The PDK used here is IHP SG13G2 with a modified .lib file: the timing, capacitance and power values were changed, while the .lef, .gds and wire RC files are unchanged. All results below are for the modified .lib, and differ from what the original PDK gives.

==> src/rtl/seq_scan_ctrl.sv <==
// Serial scan controller: shifts a captured word MSB-first into an external
// 11101 Mealy detector and records hit count and first hit position.
module seq_scan_ctrl #(
  parameter int WIDTH = 16,
  parameter int CNT_W = 5,
  localparam int POS_W = $clog2(WIDTH)
) (
  input  logic             clk,
  input  logic             rst,
  input  logic             start,
  input  logic             abort,
  input  logic [WIDTH-1:0] data_in,
  input  logic             det_hit,
  output logic             det_rst,
  output logic             det_in,
  output logic             busy,
  output logic             done,
  output logic [CNT_W-1:0] hit_count,
  output logic             hit_valid,
  output logic [POS_W-1:0] first_pos
);

  // state   | meaning
  // S_IDLE  | waiting for start; results from last scan held
  // S_CLEAR | one-cycle synchronous clear of the detector
  // S_SHIFT | one data bit per cycle into the detector, hits counted
  // S_DONE  | one-cycle completion pulse
  typedef enum logic [1:0] {
    S_IDLE  = 2'b00,
    S_CLEAR = 2'b01,
    S_SHIFT = 2'b10,
    S_DONE  = 2'b11
  } state_t;

  localparam logic [POS_W-1:0] LAST_IDX = POS_W'(WIDTH - 1);
  localparam logic [CNT_W-1:0] CNT_MAX  = {CNT_W{1'b1}};

  state_t           state, state_nxt;
  logic [WIDTH-1:0] shift_reg;
  logic [POS_W-1:0] bit_idx;
  logic             load;
  logic             shift_en;
  logic             det_rst_fsm;

  always_ff @(posedge clk or negedge rst) begin
    if (!rst) begin
      state <= S_IDLE;
    end else begin
      state <= state_nxt;
    end
  end

  always_comb begin
    state_nxt   = state;
    busy        = 1'b0;
    done        = 1'b0;
    det_in      = 1'b0;
    det_rst_fsm = 1'b0;
    load        = 1'b0;
    shift_en    = 1'b0;
    case (state)
      S_IDLE: begin
        // abort has priority over a simultaneous start
        if (start && !abort) begin
          load      = 1'b1;
          state_nxt = S_CLEAR;
        end
      end
      S_CLEAR: begin
        busy        = 1'b1;
        det_rst_fsm = 1'b1;
        state_nxt   = abort ? S_IDLE : S_SHIFT;
      end
      S_SHIFT: begin
        busy   = 1'b1;
        det_in = shift_reg[WIDTH-1];
        if (abort) begin
          det_rst_fsm = 1'b1;
          state_nxt   = S_IDLE;
        end else begin
          shift_en = 1'b1;
          if (bit_idx == LAST_IDX) begin
            state_nxt = S_DONE;
          end
        end
      end
      S_DONE: begin
        done      = 1'b1;
        state_nxt = S_IDLE;
      end
      default: begin
        state_nxt = S_IDLE;
      end
    endcase
  end

  // Detector is held in clear for as long as the controller is in reset.
  assign det_rst = !rst || det_rst_fsm;

  always_ff @(posedge clk or negedge rst) begin
    if (!rst) begin
      shift_reg <= '0;
      bit_idx   <= '0;
    end else if (load) begin
      shift_reg <= data_in;
      bit_idx   <= '0;
    end else if (shift_en) begin
      shift_reg <= shift_reg << 1;
      bit_idx   <= bit_idx + 1'b1;
    end
  end

  // Hit results are only touched on a new start or a non-aborted shift, so
  // they hold partial values after an abort and final values after done.
  always_ff @(posedge clk or negedge rst) begin
    if (!rst) begin
      hit_count <= '0;
      hit_valid <= 1'b0;
      first_pos <= '0;
    end else if (load) begin
      hit_count <= '0;
      hit_valid <= 1'b0;
      first_pos <= '0;
    end else if (shift_en && det_hit) begin
      if (hit_count != CNT_MAX) begin
        hit_count <= hit_count + 1'b1;
      end
      if (!hit_valid) begin
        hit_valid <= 1'b1;
        first_pos <= bit_idx;
      end
    end
  end

endmodule
==> config.mk <==
export PLATFORM = ihp-sg13g2
export DESIGN_NAME = seq_scan_ctrl
export DESIGN_NICKNAME = d
export VERILOG_FILES = /design/src/rtl/seq_scan_ctrl.sv
export SDC_FILE = /design/constraint.sdc
export NUM_CORES = 1
export LEC_CHECK = 0
export BUFFER_PORTS_ARGS = -buffer_cell sg13g2_buf_1
export CORE_UTILIZATION = 54
export DETAILED_ROUTE_END_ITERATION = 6
export GPL_TIMING_DRIVEN = 1
export LIB_FILES = /design/modified/sg13g2_stdcell_typ_1p20V_25C.lib
export PLACE_DENSITY_LB_ADDON = 0.3
export SKIP_CTS_REPAIR_TIMING = 1
export SLEW_MARGIN = 15
export SYNTH_ARGS = -nofsm -noshare
export SYNTH_HDL_FRONTEND = slang
export SYNTH_SLANG_ARGS = --single-unit
==> constraint.sdc <==
create_clock -name clk -period 1.55 [get_ports clk]
set_clock_uncertainty 0.2 [all_clocks]
set_input_delay 0.155 -clock clk [delete_from_list [all_inputs] [get_ports clk]]
set_output_delay 0.155 -clock clk [all_outputs]
set_load 0.02 [all_outputs]
==> ihp-sg13g2_excerpts/config.mk <==
# From ihp-sg13g2/config.mk (excerpt)
# A value set with ?= is a default, which the design's own settings replace.
export DONT_USE_CELLS += \
sg13g2_lgcp_1 \
sg13g2_sighold \
sg13g2_slgcp_1 \
sg13g2_dfrbp_2
export IO_PLACER_V ?= Metal2
export IO_PLACER_H ?= Metal3
export CORE_MARGIN ?= 17.5
export PLACE_DENSITY ?= 0.65
export MIN_ROUTING_LAYER    ?= Metal2
export MAX_ROUTING_LAYER    ?= Metal5
==> ihp-sg13g2_excerpts/tech.lef <==
# From ihp-sg13g2/lef/sg13g2_tech.lef (excerpt)
LAYER Metal1
  TYPE ROUTING ;
  DIRECTION HORIZONTAL ;
  PITCH 0.42 ;
  WIDTH 0.16 ;
END Metal1
LAYER Metal2
  TYPE ROUTING ;
  DIRECTION VERTICAL ;
  PITCH 0.48 ;
  WIDTH 0.20 ;
END Metal2
LAYER Metal3
  TYPE ROUTING ;
  DIRECTION HORIZONTAL ;
  PITCH 0.42 ;
  WIDTH 0.20 ;
END Metal3
LAYER Metal4
  TYPE ROUTING ;
  DIRECTION VERTICAL ;
  PITCH 0.48 ;
  WIDTH 0.20 ;
END Metal4
LAYER Metal5
  TYPE ROUTING ;
  DIRECTION HORIZONTAL ;
  PITCH 0.42 ;
  WIDTH 0.20 ;
END Metal5
# From ihp-sg13g2/lef/sg13g2_stdcell.lef (excerpt)
SITE CoreSite
  CLASS CORE ;
  SIZE 0.48 BY 3.78 ;
END CoreSite
==> ihp-sg13g2_excerpts/setRC.tcl <==
# From ihp-sg13g2/setRC.tcl (excerpt)
# kohm/um and pF/um, for estimates until the routed wires are extracted.
set_layer_rc -layer Metal2 -resistance 2.53519E-03 -capacitance 1.69121E-04
set_layer_rc -layer Metal3 -resistance 1.54329E-03 -capacitance 1.82832E-04
set_layer_rc -layer Metal4 -resistance 6.31424E-04 -capacitance 1.66454E-04
set_layer_rc -layer Metal5 -resistance 6.84051E-04 -capacitance 8.57431E-05
set_wire_rc -signal -resistance 2.07259E-03 -capacitance 1.73072E-04
set_wire_rc -clock -resistance 2.48603E-03 -capacitance 1.44812E-04
==> ihp-sg13g2_excerpts/modified/cells.lib <==
/* modified .lib (not the original values) */
/* An excerpt, not the whole library; the values are the modified ones that the flow read. It holds,
   for a selection of cell families, the type with the most instances after synthesis of run 1. It
   also covers part of the worst setup path after layout of run 1. Some of that path's arcs have
   their delay table, with only the index points near the path's slews and loads. Where several
   tables fit an arc's edges, the slowest sets its delay; tables that set no delay on this path are
   left out. Further tables are examples, with their first few index points only. Everything else is
   left out. */
/* /design/modified/sg13g2_stdcell_typ_1p20V_25C.lib (modified) */
library (sg13g2_stdcell_typ_1p20V_25C) {
  delay_model : table_lookup;
  capacitive_load_unit (1,pf);
  leakage_power_unit : "1pW";
  time_unit : "1ns";
  voltage_unit : "1V";
  nom_voltage : 1.2;
  power_lut_template (POWER_7x7ds1) {
    variable_1 : input_transition_time;
    variable_2 : total_output_net_capacitance;
  }
  lu_table_template (TIMING_DELAY_7x7ds1) {
    variable_1 : input_net_transition;
    variable_2 : total_output_net_capacitance;
  }
  power_lut_template (passive_POWER_7x1ds1) {
    variable_1 : input_transition_time;
  }
  cell (sg13g2_a22oi_1) {
    area : 10.8486;
    cell_leakage_power : 159.695;
    pin (Y) {
      direction : "output";
      function : "!((A1*A2)+(B1*B2))";
      max_capacitance : 0.3;
      timing () {
        related_pin : "A2";
        timing_sense : negative_unate;
        timing_type : combinational;
        when : "(A1 * B1)";
        cell_fall (TIMING_DELAY_7x7ds1) {
          index_1 ("0.0966, 0.174");
          index_2 ("0.001, 0.0234, 0.039");
          values ( \
            "0.076214, 0.175263, 0.237931", \
            "0.0961359, 0.206944, 0.271904" \
          );
        }
      }
      internal_power () {
        related_pin : "B2";
        rise_power (POWER_7x7ds1) {
          index_1 ("0.0186, 0.0966");
          index_2 ("0.001, 0.0234");
          values ( \
            "0.00352121, 0.00385371", \
            "0.00316088, 0.00354602" \
          );
        }
      }
    }
    pin (A1) {
      direction : "input";
      capacitance : 0.00229667;
    }
    pin (A2) {
      direction : "input";
      capacitance : 0.00229081;
    }
    pin (B1) {
      direction : "input";
      capacitance : 0.00224802;
    }
    pin (B2) {
      direction : "input";
      capacitance : 0.00223139;
    }
  }
  cell (sg13g2_and2_1) {
    area : 9.072;
    cell_leakage_power : 86.6943;
    pin (X) {
      direction : "output";
      function : "(A*B)";
      max_capacitance : 0.3;
      timing () {
        related_pin : "A";
        timing_sense : positive_unate;
        timing_type : combinational;
        cell_rise (TIMING_DELAY_7x7ds1) {
          index_1 ("0.0186, 0.0966");
          index_2 ("0.001, 0.0234, 0.039");
          values ( \
            "0.0563529, 0.11482, 0.151967", \
            "0.0837141, 0.143008, 0.180091" \
          );
        }
      }
    }
    pin (A) {
      direction : "input";
      capacitance : 0.00193235;
    }
    pin (B) {
      direction : "input";
      capacitance : 0.00192745;
    }
  }
  cell (sg13g2_buf_1) {
    area : 7.2576;
    pin (X) {
      direction : "output";
      function : "A";
      max_capacitance : 0.3;
      timing () {
        related_pin : "A";
        timing_sense : positive_unate;
        timing_type : combinational;
        cell_rise (TIMING_DELAY_7x7ds1) {
          index_1 ("0.0186, 0.0966, 0.174, 0.3294");
          index_2 ("0.001, 0.0234, 0.039");
          values ( \
            "0.056659, 0.131459, 0.181136", \
            "0.0945907, 0.17012, 0.219877", \
            "0.118318, 0.194688, 0.244351", \
            "0.151515, 0.231083, 0.280652" \
          );
        }
      }
    }
    pin (A) {
      direction : "input";
      capacitance : 0.00210495;
    }
  }
  cell (sg13g2_buf_2) {
    area : 9.072;
    cell_leakage_power : 170.652;
    pin (X) {
      direction : "output";
      function : "A";
      max_capacitance : 0.6;
    }
    pin (A) {
      direction : "input";
      capacitance : 0.00243591;
    }
  }
  cell (sg13g2_dfrbpq_1) {
    area : 48.9888;
    cell_leakage_power : 469.675;
    pin (Q) {
      direction : "output";
      function : "IQ";
      max_capacitance : 0.3;
      timing () {
        related_pin : "CLK";
        timing_sense : non_unate;
        timing_type : rising_edge;
        cell_rise (TIMING_DELAY_7x7ds1) {
          index_1 ("0.0186, 0.0966, 0.174");
          index_2 ("0.001, 0.0234");
          values ( \
            "0.181322, 0.257005", \
            "0.224904, 0.301254", \
            "0.25468, 0.33089" \
          );
        }
      }
    }
    pin (CLK) {
      direction : "input";
      capacitance : 0.00229883;
      internal_power () {
        rise_power (passive_POWER_7x1ds1) {
          index_1 ("0.0186, 0.0966");
          values ( \
            "0.0106049, 0.0102341" \
          );
        }
      }
    }
    pin (D) {
      direction : "input";
      capacitance : 0.00117828;
    }
    pin (RESET_B) {
      direction : "input";
      capacitance : 0.00422193;
    }
    ff (IQ,IQN) {
      clear : "RESET_B'";
      clocked_on : "CLK";
      next_state : "D";
    }
  }
  cell (sg13g2_inv_1) {
    area : 5.4432;
    cell_leakage_power : 37.8019;
    pin (Y) {
      direction : "output";
      function : "!(A)";
      max_capacitance : 0.3;
      timing () {
        related_pin : "A";
        timing_sense : negative_unate;
        timing_type : combinational;
        cell_rise (TIMING_DELAY_7x7ds1) {
          index_1 ("0.0186, 0.0966, 0.174");
          index_2 ("0.001, 0.0234");
          values ( \
            "0.0205647, 0.0848969", \
            "0.0398334, 0.127379", \
            "0.0494593, 0.16103" \
          );
        }
      }
    }
    pin (A) {
      direction : "input";
      capacitance : 0.00255203;
    }
  }
  cell (sg13g2_mux2_1) {
    area : 18.144;
    cell_leakage_power : 197.071;
    pin (X) {
      direction : "output";
      function : "(!S*A0)+(S*A1)";
      max_capacitance : 0.3;
      timing () {
        related_pin : "A0";
        timing_sense : positive_unate;
        timing_type : combinational;
        cell_rise (TIMING_DELAY_7x7ds1) {
          index_1 ("0.0186, 0.0966, 0.174");
          index_2 ("0.001, 0.0234");
          values ( \
            "0.0800954, 0.151691", \
            "0.1161, 0.188033", \
            "0.1406, 0.213439" \
          );
        }
      }
    }
    pin (A0) {
      direction : "input";
      capacitance : 0.00233566;
    }
    pin (A1) {
      direction : "input";
      capacitance : 0.00242307;
    }
    pin (S) {
      direction : "input";
      capacitance : 0.00424226;
    }
  }
  cell (sg13g2_nand2_1) {
    area : 7.2576;
    cell_leakage_power : 45.4975;
    pin (Y) {
      direction : "output";
      function : "!(A*B)";
      max_capacitance : 0.3;
      internal_power () {
        related_pin : "B";
        rise_power (POWER_7x7ds1) {
          index_1 ("0.0186, 0.0966, 0.174");
          index_2 ("0.001, 0.0234, 0.039");
          values ( \
            "0.00224424, 0.00241398, 0.00238558", \
            "0.00206872, 0.00225736, 0.00226334", \
            "0.00220257, 0.00218641, 0.00222911" \
          );
        }
      }
    }
    pin (A) {
      direction : "input";
      capacitance : 0.00285707;
    }
    pin (B) {
      direction : "input";
      capacitance : 0.00294834;
    }
  }
  cell (sg13g2_nand2b_1) {
    area : 9.072;
    pin (Y) {
      direction : "output";
      function : "!(!A_N*B)";
      max_capacitance : 0.3;
      timing () {
        related_pin : "B";
        timing_sense : negative_unate;
        timing_type : combinational;
        cell_fall (TIMING_DELAY_7x7ds1) {
          index_1 ("0.0186, 0.0966, 0.174");
          index_2 ("0.0234, 0.039");
          values ( \
            "0.111305, 0.165028", \
            "0.141091, 0.195591", \
            "0.167018, 0.224234" \
          );
        }
      }
    }
    pin (A_N) {
      direction : "input";
      capacitance : 0.00221976;
    }
    pin (B) {
      direction : "input";
      capacitance : 0.00299512;
    }
  }
  cell (sg13g2_nor2_1) {
    area : 7.2576;
    cell_leakage_power : 47.2664;
    pin (Y) {
      direction : "output";
      function : "!(A+B)";
      max_capacitance : 0.3;
    }
    pin (A) {
      direction : "input";
      capacitance : 0.00276702;
    }
    pin (B) {
      direction : "input";
      capacitance : 0.00265634;
    }
  }
  cell (sg13g2_nor2_2) {
    area : 10.8864;
    pin (Y) {
      direction : "output";
      function : "!(A+B)";
      max_capacitance : 0.3;
      timing () {
        related_pin : "B";
        timing_sense : negative_unate;
        timing_type : combinational;
        cell_rise (TIMING_DELAY_7x7ds1) {
          index_1 ("0.0966, 0.174, 0.3294");
          index_2 ("0.0234, 0.039");
          values ( \
            "0.174547, 0.235702", \
            "0.211713, 0.278277", \
            "0.268546, 0.34936" \
          );
        }
      }
    }
    pin (A) {
      direction : "input";
      capacitance : 0.00528102;
    }
    pin (B) {
      direction : "input";
      capacitance : 0.00509993;
    }
  }
  cell (sg13g2_o21ai_1) {
    area : 9.072;
    cell_leakage_power : 79.7832;
    pin (Y) {
      direction : "output";
      function : "!((A1+A2)*B1)";
      max_capacitance : 0.3;
      timing () {
        related_pin : "A1";
        timing_sense : negative_unate;
        timing_type : combinational;
        cell_rise (TIMING_DELAY_7x7ds1) {
          index_1 ("0.0186, 0.0966");
          index_2 ("0.001, 0.0234, 0.039");
          values ( \
            "0.0614942, 0.205737, 0.304505", \
            "0.0877204, 0.235549, 0.334578" \
          );
        }
      }
    }
    pin (A1) {
      direction : "input";
      capacitance : 0.00252866;
    }
    pin (A2) {
      direction : "input";
      capacitance : 0.00250545;
    }
    pin (B1) {
      direction : "input";
      capacitance : 0.00240722;
    }
  }
  cell (sg13g2_or2_1) {
    area : 9.072;
    cell_leakage_power : 91.916;
    pin (X) {
      direction : "output";
      function : "(A+B)";
      max_capacitance : 0.3;
      timing () {
        related_pin : "A";
        timing_sense : positive_unate;
        timing_type : combinational;
        cell_rise (TIMING_DELAY_7x7ds1) {
          index_1 ("0.0186, 0.0966");
          index_2 ("0.001, 0.0234");
          values ( \
            "0.0851137, 0.184735", \
            "0.141231, 0.241642" \
          );
        }
      }
    }
    pin (A) {
      direction : "input";
      capacitance : 0.00190094;
    }
    pin (B) {
      direction : "input";
      capacitance : 0.00176878;
    }
  }
  cell (sg13g2_xnor2_1) {
    area : 14.5152;
    cell_leakage_power : 116.86;
    pin (Y) {
      direction : "output";
      function : "!(A^B)";
      max_capacitance : 0.3;
      timing () {
        related_pin : "A";
        timing_sense : non_unate;
        timing_type : combinational;
        cell_rise (TIMING_DELAY_7x7ds1) {
          index_1 ("0.0186, 0.0966, 0.174");
          index_2 ("0.001, 0.0234");
          values ( \
            "0.0739787, 0.253524", \
            "0.111435, 0.297273", \
            "0.134704, 0.335059" \
          );
        }
      }
    }
    pin (A) {
      direction : "input";
      capacitance : 0.00528448;
    }
    pin (B) {
      direction : "input";
      capacitance : 0.00478301;
    }
  }
}
(results with the modified .lib)
# Yosys cells after proc, flatten, opt, wreduce, memory -nomap -nowiden
# Index checks and enable logic that the tools add are counted.
# op_classes
add_sub_neg,2
n_eq_ne,8
n_mux,26
reduce_logical,13
# op_table
op,n
$mux 16,2
$mux 4,5
$mux 5,3
$mux 1,10
$mux 2,4
$pmux 2 s4,1
$reduce_and 2->1,3
$reduce_bool 2->1,3
$add 5x1->5 const B,1
$ne 5x5->1 const B,1
$add 4x1->4 const B,1
$eq 2x2->1 const B,2
$eq 4x4->1 const B,1
$ne 3x3->1 const B,1
$eq 2x1->1 const B,1
$logic_and 1x1->1,2
$logic_not 1->1,2
$logic_not 2->1,1
$ne 2x1->1 const B,1
$ne 2x2->1 const B,1
$pmux 1 s2,1
$reduce_or 2->1,1
$logic_or 1x1->1,1
# totals
regBits,32
input_bits,21
output_inout_bits,14

# Depth between registers and ports, before layout
# Gate-level depths: netlist of run 1.
# depth
depth_word,6
ltp_mapped,6

# Worst setup path after synthesis of run 1
# OpenSTA, ideal clock, no wires.
# synth_timing
path_kind,flip-flop to flip-flop
startpoint,register state[0]
endpoint,register shift_reg[13]
setup_ps,141
arrival_time_ps,969
slack_ps,239
stages_incl_launch_ff,6
synth_period_minus_slack_ps,1311
cell_sequence,dfrbpq_1 -> or2_1 -> buf_4 -> nor2_2 -> mux2_1 -> mux2_1
# synth_between
elab_chain_len,3
# synth_lines
item,line_no,source
from (decl),38,"state_t state, state_nxt;"
from (signal assigned),49,state <= state_nxt;
$eq 2x2->1 / $logic_not 2->1 (equally long branches),61,case (state)
$mux 1,61,
$reduce_bool 2->1 (no source line) / $mux 16 (equally long branches),--,
to (signal assigned),105,shift_reg <= data_in;
to (signal assigned),108,shift_reg <= shift_reg << 1;
to (decl),39,logic [WIDTH-1:0] shift_reg;
# Several ways; a longest one is shown, not always the timed one.
# A chain may end at the register's enable or synchronous reset.

# Worst setup path in the final report of run 1
# layout_timing
startpoint,input start
endpoint,register shift_reg[3]
# layout_between
elab_chain_len,4
# layout_lines
item,line_no,source
from (decl),10,"input logic start,"
$logic_and 1x1->1 *,64,if (start && !abort) begin
$mux 1 *,64,
$mux 1 *,61,
$mux 16 / $reduce_bool 2->1 (equally long branches),--,
# Mark *: on every way between the ends. The rest lies on a longest branch, timed or not.

# Use of the excerpt's cells after synthesis of run 1
# synth_cells_by_type
lib_cell,n,area_um2
dfrbpq_1,32,1567.6
nand2_1,32,232.2
a22oi_1,13,141.0
o21ai_1,9,81.6
and2_1,7,63.5
nor2_1,7,50.8
mux2_1,3,54.4
buf_2,3,27.2
nand2b_1,3,27.2
buf_1,3,21.8
xnor2_1,2,29.0
nor2_2,1,10.9
or2_1,1,9.1
inv_1,1,5.4
other types (13),32,384.7
all cells,149,2706.6

# Slew, load and delay along the final worst setup path of run 1
# Loads are pin plus wire capacitance. Wire resistance can move a delay away from a plain table lookup.
# layout_launch
path_kind,input port to flip-flop
port_arrival_ns,0.1550
# layout_path_arcs
lib_cell,pins,edge_in_out,input_wire_delay_ns,input_transition_ns,output_load_pF,arc_delay_ns,out_arrival_ns
buf_1,A to X,rise to rise,0.0000,0.0001,0.0081,0.0712,0.2262
dlygate4sd3_1,A to X,rise to rise,0.0001,0.0466,0.0049,0.4254,0.6516
nand2b_1,B to Y,rise to fall,0.0000,0.0468,0.0239,0.1236,0.7753
nor2_2,B to Y,fall to rise,0.0001,0.1225,0.0310,0.2173,0.9926
buf_1,A to X,rise to rise,0.0003,0.1969,0.0334,0.2317,1.2246
a22oi_1,A2 to Y,rise to fall,0.0001,0.1621,0.0041,0.1081,1.3328
nand2_1,A to Y,fall to rise,0.0000,0.0634,0.0035,0.0363,1.3691
# layout_capture
arrival_time_ns,1.3691
required_time_ns,1.4636
slack_ns,0.0945

(results with the modified .lib)
==> reports/qor.csv, run 1 <==
stage;metric;value;unit
status;status;finished, final reports clean;
synth;yosys.cell_types.count;27;
synth;ys_ff_latch;32;
placement;gp_congestion;0.494;
layout;largest_reg_flops;16;
cts;htreeDepth;3;
sta;rsz0062_at_grt;no;
cts;cts.sinks;32;
critical_path;end_kind;flip-flop;
detailed_routing;drc;0;
sta;period_needed;1.46;ns
synth;synth_warnings;1;
sta;fin_ws;0.0945;ns
placement;placedCellCount;189;
layout;layout.area.seq;1570;µm²
job;maxCapViolations;0;
global_route;antenna_found_initial;0;
cts;clk_latency;0.25;ns
worst_hold_path;hp-start;data_in[13];
sta;drv_fanout;0;
critical_path;r2r-start;state[0];
cts;cts_tree;built;
sta;hold_viol_final;0;
synth;synthTopCellsByArea;dfrbpq_1, nand2_1, a22oi_1;
layout;fill_cells;224;
synth;syn_nets;170;
layout;multi_input_area;1020;µm²
detailed_routing;viasPerCell;5.97;
sta;fmax;687;MHz
detailed_routing;postRouteAntennaNets;0;
detailed_routing;drtIter0Drc;73;
layout;fin_cells;217;
power_and_ir_drop;p_leak;0.0883;µW
critical_path;cp_max_fo;8;
placement;place_ws;0.191;ns
placement;hpwlAfterDp;3700;µm
placement;portBuffers;34;
worst_hold_path;hold_path_depth;3;
die;tap_cells;0;
critical_path;required;1.46;ns
layout;syn_to_final_growth;25.5;%
detailed_routing;wire_per_inst;23.0;µm
critical_path;rr_worst_depth;5;
layout;nets;240;
global_route;grt-ovfl-total;0;
critical_path;worstSetupPathType;in2reg;
detailed_routing;vias;1296;
sta;finalSetupViolCount;0;
synth;syn-cell-area;2710;µm²
sta;fin_tns_setup;0;ns
die;start_util;56.8;%
detailed_routing;dr.pass1.iters;4;
synth;syn_inst;149;
global_route;grt_pass1_wl;7960;µm
worst_hold_path;hp-class;in2reg;
cts;cts-root-buf;buf_4;
sta;worst_pin_slew;0.284;ns
cts;clk_pin_slew;0.04;ns
sta;finalMaxSlewViolations;0;
critical_path;r2r_slack;0.21;ns
layout;n_antenna_cell;0;
critical_path;rr_endpoint;first_pos[1];
synth;yosysTopAreaCellShare;57.9;%
die;ios;35;
critical_path;arrival;1.37;ns
synth;syn_avg_cell_area;18.2;µm²
die;rows;18;
sta;whs;0.0262;ns
synth;yosysTopAreaCell;dfrbpq_1;
cts;cts_made_buffers;9;
layout;layout-drive-gt1-share;6.45;%
sta;finalCritPeriodShare;93.9;%
global_route;grt_pass1_vias;1296;
critical_path;start_kind;input pin;
detailed_routing;routed_wl;4990;µm
global_route;grt_max_degree;9;
die;die_w;106;µm
layout;fin_util;71.2;%
cts;ctsLongestPathBuffers;2;
worst_hold_path;hold_end;shift_reg[13];
die;dieHeight;106;µm
synth;ys_seq_area_share;57.9;%
sta;max-slew-margin-rel;88.7;%
power_and_ir_drop;p_per_area;529;nW/µm²
power_and_ir_drop;vdd_ir_drop_max;4.39;mV
die;die-area;11200;µm²
global_route;track_usage;6.64;%
die;coreArea;4770;µm²
layout by cell type (no fill, tap or decap), types with 2 or more instances in the layout:
master,n
a21oi_1,6
a22oi_1,13
and2_1,7
and3_1,2
and4_1,3
buf_1,47
buf_2,2
buf_4,9
dfrbpq_1,32
dlygate4sd3_1,19
mux2_1,3
nand2_1,32
nand2b_1,3
nand3_1,5
nand4_1,2
nor2_1,7
nor2b_1,2
nor3_1,4
o21ai_1,9
xnor2_1,2
xor2_1,2
cell type report:
class | instances | share of cell area [%]
Clock buffer | 9 | 3.85
Inverter | 1 | 0.160
Multi-Input combinational cell | 107 | 30.1
Sequential cell | 32 | 46.2
Timing Repair Buffer | 68 | 19.7
through the flow:
| step | area, µm² | power (µW) |
|---|---|---|
| floorplan | 2710 | 1370 |
| global placement | 2960 | 1410 |
| detailed placement | 2960 | 1430 |
| CTS | 3090 | 1780 |
| global route | 3400 | 1870 |
| finish | 3400 | 1800 |
logic make-up (layout without fill, tap and decap cells):
| group | Yosys count | in the layout | share of synthesized area (%) |
|---|---|---|---|
| xor+xnor | 4 | 4 | 2.15 |
| mux | 4 | 4 | 2.75 |
| simple gates | 70 | 70 | 22.2 |
| compound gates | 29 | 29 | 10.7 |
| buf+inv | 10 | 78 | 4.29 |
| flops | 32 | 32 | 57.9 |
worst max-delay path, cell delays in order:
cell and delay (ns):
buf_1 0.07, dlygate4sd3_1 0.43, nand2b_1 0.12, nor2_2 0.22, buf_1 0.23, a22oi_1 0.11, nand2_1 0.04
power breakdown:
part           internal (µW)  switching, µW
clock network            184            173
registers               1200           38.4
logic                    110           86.0
total                   1500            297
per-layer routing:
layer   global-route usage (%)  vias to the layer above  wire length [µm]
Metal4                       0                        0                46
Metal5                       0                        -                 0
Metal1                       -                      679                 -
Metal2                    17.1                      603              2710
Metal3                    10.3                       14              2230
cells in the mapped netlist:
cell      instances
and2_1            7
nand3_1           5
inv_1             1
a21o_1            1
and4_1            3
mux2_1            3
buf_8             2
nor3_2            1
nor2b_1           2
nor3_1            4
buf_2             3
xnor2_1           2
o21ai_1           9
nor2_1            7
nand2b_1          3
xor2_1            2
nor2_2            1
dfrbpq_1         32
nand2_1          32
buf_1             3
mux2_2            1
a22oi_1          13
or2_1             1
and3_1            2
buf_4             1
a21oi_1           6
nand4_1           2
how the worst max path moves through the flow:
stage          startpoint            end  slack [ns]  cells after the start
4_1_cts          state[1]        det_rst        0.20                      4
2_1_floorplan    state[0]  shift_reg[13]        0.24                      5
5_1_grt             start   shift_reg[1]        0.03                      7
3_5_place_dp        abort   shift_reg[3]        0.19                      6
6_report            start   shift_reg[3]        0.09                      7
3_3_place_gp        abort   first_pos[0]        0.23                      6
Power figures use the tool's default switching activity.
==> run 2, diff against run 1 <==
Settings changed: CELL_PAD_IN_SITES_DETAIL_PLACEMENT from default to 0, CELL_PAD_IN_SITES_GLOBAL_PLACEMENT from default to 1, CORE_ASPECT_RATIO from default to 1.5, CORE_UTILIZATION 54 to 43, RECOVER_POWER from default to 25, REMOVE_ABC_BUFFERS from default to 1.
(results with the modified .lib)
==> reports/qor.csv, run 2 (synthesis results as in run 1) <==
stage;metric;value;unit;change
power_and_ir_drop;switchingPower;297;µW;about the same
die;tap_cells;0;;unchanged
sta;fmax;708;MHz;+3.1%
critical_path;required;1.47;ns;about the same
global_route;grt_pass1_wl;7870;µm;-1.1%
critical_path;end_kind;flip-flop;;
placement;gp_congestion;0.494;;about the same
sta;drv_fanout;0;;unchanged
power_and_ir_drop;p_leak;0.152;µW;+72%
detailed_routing;dr.pass1.iters;4;;unchanged
die;start_util;44.5;%;-12 points
layout;final_cell_mix;buf_1, nand2_1, dfrbpq_1;;
layout;layout.area.seq;1570;µm²;unchanged
critical_path;slowest_delay;0.25;ns;-0.18 ns
cts;htreeDepth;3;;unchanged
sta;rsz0062_at_grt;no;;
die;rows;25;;+7
global_route;track_usage;5.55;%;-1.1 points
power_and_ir_drop;vdd_ir_drop_max;6.07;mV;+38%
power_and_ir_drop;p_per_area;523;nW/µm²;-1.0%
cts;clk_latency;0.25;ns;about the same
cts;ctsLongestPathBuffers;2;;unchanged
cts;cts-root-buf;buf_4;;
sta;worst_pin_slew;0.410;ns;+0.126 ns
placement;hpwlAfterDp;3820;µm;+3.3%
detailed_routing;drtIter0Drc;80;;+9.6%
power_and_ir_drop;intPower;1510;µW;+0.50%
layout;syn_to_final_growth;27.3;%;
status;status;finished, violations left;;
sta;finalCritPeriodShare;91.1;%;-2.8 points
layout;final_cell_area;3450;µm²;+1.4%
cts;cts_tree;built;;
placement;placedCellCount;189;;unchanged
critical_path;worstSetupPathType;reg2reg;;
detailed_routing;wire_per_inst;23.6;µm;+2.6%
placement;portBuffers;34;;unchanged
sta;whs;-0.0208;ns;-0.0469 ns
global_route;grt_max_degree;9;;unchanged
detailed_routing;postRouteAntennaNets;0;;unchanged
die;dieHeight;132;µm;+25%
cts;cts_made_buffers;9;;unchanged
global_route;grt_pass1_vias;1244;;-4.0%
die;ios;35;;unchanged
detailed_routing;vias;1276;;-1.5%
cts;cts.sinks;32;;unchanged
sta;finalMaxSlewViolations;0;;unchanged
critical_path;slowest_stage;nor2_1;;
power_and_ir_drop;seqPwrFrac;69.0;%;-0.2 points
placement;post_dp_cell_area;3020;µm²;+2.2%
detailed_routing;routed_wl;5120;µm;+2.6%
sta;period_needed;1.41;ns;-0.0440 ns
cts;clk_pin_slew;0.04;ns;about the same
die;coreArea;6080;µm²;+27%
sta;finalSetupViolCount;0;;unchanged
layout;fill_cells;336;;+50%
sta;hold_viol_final;3;;+3
detailed_routing;viasPerCell;5.88;;-1.5%
sta;max-slew-margin-rel;83.7;%;-5.0 points
critical_path;worstPathCellList;nor2_1 > and2_1 > buf_1 > mux2_1;;
critical_path;start_kind;flip-flop;;
critical_path;arrival;1.33;ns;-0.04 ns
layout;largest_reg_flops;16;;unchanged
worst_hold_path;hp-class;in2async;;
die;die_w;99.8;µm;-5.7%
layout;multi_input_area;1020;µm²;unchanged
power_and_ir_drop;combPwrFrac;11.4;%;+0.5 points
status;violations;negative hold slack;;
power_and_ir_drop;swShare;16.5;%;-0.075 points
layout;nets;240;;unchanged
layout;layout-drive-gt1-share;7.83;%;+1.4 points
power_and_ir_drop;clock_power_share;19.6;%;-0.3 points
critical_path;cp_max_fo;8;;unchanged
layout;layout_commonest_cell;buf_1;;
detailed_routing;drc;0;;unchanged
global_route;antenna_found_initial;0;;unchanged
global_route;grt-ovfl-total;0;;unchanged
layout;n_antenna_cell;0;;unchanged
die;die-area;13200;µm²;+18%
job;maxCapViolations;0;;unchanged
sta;fin_tns_setup;0;ns;unchanged
layout;fin_cells;217;;unchanged
-- run 2: cell types whose count changed in the layout (fill, tap and decap cells not counted) --
cell   before  now
buf_1      47   44
buf_8       0    3
-- run 2: cell type report --
class / count / share of cell area (%)
repair buffers: 68 / 20.9
inverters: 1 / 0.158
flip-flops and latches: 32 / 45.5
multi-input cells: 107 / 29.7
clock buffers: 9 / 3.79
-- run 2: final timing paths --
check | start | end | slack [ns] | cells past startpoint
min reg2reg | shift_reg[4] | shift_reg[4] | 0.11 | 2
min in group clk | start | first_pos[3] | 0.07 | 4
max | state[0] | shift_reg[13] | 0.14 | 4
max in group asynchronous | rst | shift_reg[10] | 0.58 | 3
min | rst | hit_count[4] | -0.02 | 1
max reg2reg | state[0] | shift_reg[13] | 0.14 | 4
-- run 2: critical path: cells and delay by family (launching register included) --
family | cells | cell delay (ns)
buf+inv | 1 | 0.19
flops | 1 | 0.24
simple gates | 2 | 0.46
mux | 1 | 0.19
-- run 2: power by group through the flow --
stage,Combinational [µW],Clock (µW),Sequential [µW]
floorplan,108,0,1250
detailed placement,180,0,1260
global placement,175,0,1250
global route,226,394,1250
finish,206,354,1240
CTS,181,359,1240
-- run 2: metal layers --
metal	part of all wire, %	vias to the layer above	routed length, µm	GRT usage (%)
Metal1	-	679	-	-
Metal2	59	575	3010	15.3
Metal3	39	22	2010	7.68
Metal4	1.9	0	98	0
Metal5	0	-	0	0
-- run 2: metrics by stage --
step | util (%) | total power (µW) | hold slack (ns) | setup WS [ns]
4_1_cts | 51.9 | 1780 | -0.112 | 0.129
2_1_floorplan | - | 1360 | 0.0189 | 0.0508
6_report | 56.7 | 1800 | -0.0208 | 0.138
5_1_grt | 56.7 | 1870 | -0.0226 | 0.0370
3_5_place_dp | 49.7 | 1440 | 0.0961 | 0.124
3_3_place_gp | 49.7 | 1430 | 0.0902 | 0.161
==> run 3, diff against run 2 <==
Settings changed: CORE_MARGIN from default to 24, SETUP_SLACK_MARGIN from default to 0.15.
(results with the modified .lib)
==> reports/qor.csv, run 3 (synthesis results as in run 1) <==
stage;metric;value;unit;change
sta;max-slew-margin-rel;91.2;%;+7.6 points
sta;finalMaxSlewViolations;0;;unchanged
power_and_ir_drop;p_per_area;523;nW/µm²;about the same
power_and_ir_drop;p_leak;0.151;µW;-0.32%
sta;whs;0.0695;ns;+0.0902 ns
die;die-area;16400;µm²;+24%
layout;syn_to_final_growth;26.5;%;
layout;n_antenna_cell;0;;unchanged
global_route;antenna_found_initial;0;;unchanged
detailed_routing;metal4_length;81;µm;-17%
job;maxCapViolations;0;;unchanged
cts;clk_pin_slew;0.04;ns;about the same
layout;layout_commonest_cell;buf_1;;
critical_path;end_kind;flip-flop;;
power_and_ir_drop;swShare;16.1;%;-0.35 points
sta;drv_fanout;0;;unchanged
die;dieHeight;145;µm;+9.8%
detailed_routing;viasPerCell;5.72;;-2.8%
detailed_routing;vias;1252;;-1.9%
sta;fin_tns_setup;0;ns;unchanged
critical_path;arrival;1.23;ns;-0.10 ns
die;tap_cells;0;;unchanged
critical_path;required;1.47;ns;about the same
cts;cts-root-buf;buf_4;;
critical_path;r2r-start;state[0];;
cts;cts.sinks;32;;unchanged
critical_path;worstSetupPathType;reg2reg;;
placement;gp_congestion;0.511;;+3.6%
placement;hpwlAfterDp;4070;µm;+6.7%
detailed_routing;postRouteAntennaNets;0;;unchanged
cts;cts_made_buffers;9;;unchanged
sta;rsz0062_at_grt;yes;;
layout;nets;242;;+0.83%
worst_hold_path;hp-class;in2reg;;
critical_path;start_kind;flip-flop;;
detailed_routing;drtIter0Drc;101;;+26%
sta;finalCritPeriodShare;84.9;%;-6.1 points
die;die_w;113;µm;+13%
power_and_ir_drop;vdd_ir_drop_max;2.36;mV;-61%
global_route;grt_pass1_vias;1245;;+0.080%
global_route;grt_max_degree;9;;unchanged
layout;layout-drive-gt1-share;9.13;%;+1.3 points
layout;largest_reg_flops;16;;unchanged
critical_path;slowest_delay;0.25;ns;about the same
power_and_ir_drop;clock_power_share;19.6;%;about the same
status;status;finished, final reports clean;;
power_and_ir_drop;switchingPower;289;µW;-2.8%
cts;cts_tree;built;;
global_route;grt-ovfl-total;0;;unchanged
detailed_routing;wl_metal3;2050;µm;+2.3%
power_and_ir_drop;intPower;1500;µW;-0.29%
global_route;grt_pass1_wl;8240;µm;+4.7%
global_route;track_usage;4.81;%;-0.74 points
cts;clk_latency;0.25;ns;about the same
critical_path;cp_max_fo;7;;-1
power_and_ir_drop;seqPwrFrac;69.4;%;+0.4 points
placement;portBuffers;34;;unchanged
power_and_ir_drop;combPwrFrac;11.0;%;-0.4 points
sta;finalSetupViolCount;0;;unchanged
sta;fmax;760;MHz;+7.2%
cts;htreeDepth;3;;unchanged
detailed_routing;drc;0;;unchanged
sta;period_needed;1.32;ns;-0.0951 ns
die;ios;35;;unchanged
detailed_routing;metal2Wirelength;3180;µm;+5.6%
die;coreArea;6080;µm²;unchanged
worst_hold_path;hp-start;start;;
detailed_routing;dr.pass1.iters;4;;unchanged
detailed_routing;routed_wl;5320;µm;+3.9%
critical_path;slowest_stage;dfrbpq_1;;
die;rows;25;;unchanged
critical_path;worstPathCellList;or2_1 > nor2_2 > buf_2 > mux2_2;;
die;start_util;44.5;%;unchanged
detailed_routing;wire_per_inst;24.3;µm;+3.0%
sta;hold_viol_final;0;;-3
sta;worst_pin_slew;0.220;ns;-0.190 ns
critical_path;crit_path_start;state[0];;
layout;final_cell_mix;buf_1, nand2_1, dfrbpq_1;;
cts;ctsLongestPathBuffers;2;;unchanged
## run 3: layer usage
metal	track usage (%)	vias to the layer above	share of wire [%]
Metal3	6.53	12	39
Metal2	13.4	559	60
Metal1	-	681	-
Metal5	0	-	0
Metal4	0	0	1.5
## run 3: worst paths after layout
check	depth (start not counted)	slack, ns	to
setup / recovery	4	0.23	shift_reg[14]
hold / removal	4	0.07	first_pos[0]
setup reg to reg	4	0.23	shift_reg[14]
hold reg to reg	2	0.11	shift_reg[7]
max in group asynchronous	3	0.65	shift_reg[10]
min in group asynchronous	2	0.19	shift_reg[7]
## run 3: area by class of cell
type                            instances  area [µm²]
Fill cell                             335        2650
Sequential cell                        32        1570
Multi-Input combinational cell        107        1030
Timing Repair Buffer                   70         693
Clock buffer                            9         131
Inverter                                1        5.44
## run 3: power by group through the flow
| stage | sequential, µW | clock (µW) | combinational (µW) |
|---|---|---|---|
| 6_report | 1240 | 351 | 197 |
| 4_1_cts | 1240 | 363 | 171 |
| 2_1_floorplan | 1250 | 0 | 108 |
| 3_3_place_gp | 1250 | 0 | 167 |
| 3_5_place_dp | 1260 | 0 | 170 |
| 5_1_grt | 1250 | 399 | 222 |
## run 3: per-stage QoR
stage	power (µW)	util (%)	instance area, µm²	worst slack, ns	instances
detailed placement	1430	48.7	2960	0.186	190
floorplan	1360	-	2600	0.0508	140
finish	1790	56.3	3420	0.234	219
global placement	1420	48.7	2960	0.195	190
global route	1870	56.3	3420	0.136	219
CTS	1780	50.9	3090	0.179	199
## run 3: critical path: cells and delay by family (launching register included)
kind,cells,cell delay [ns]
simple gates,2,0.36
flops,1,0.25
mux,1,0.20
buf+inv,1,0.18
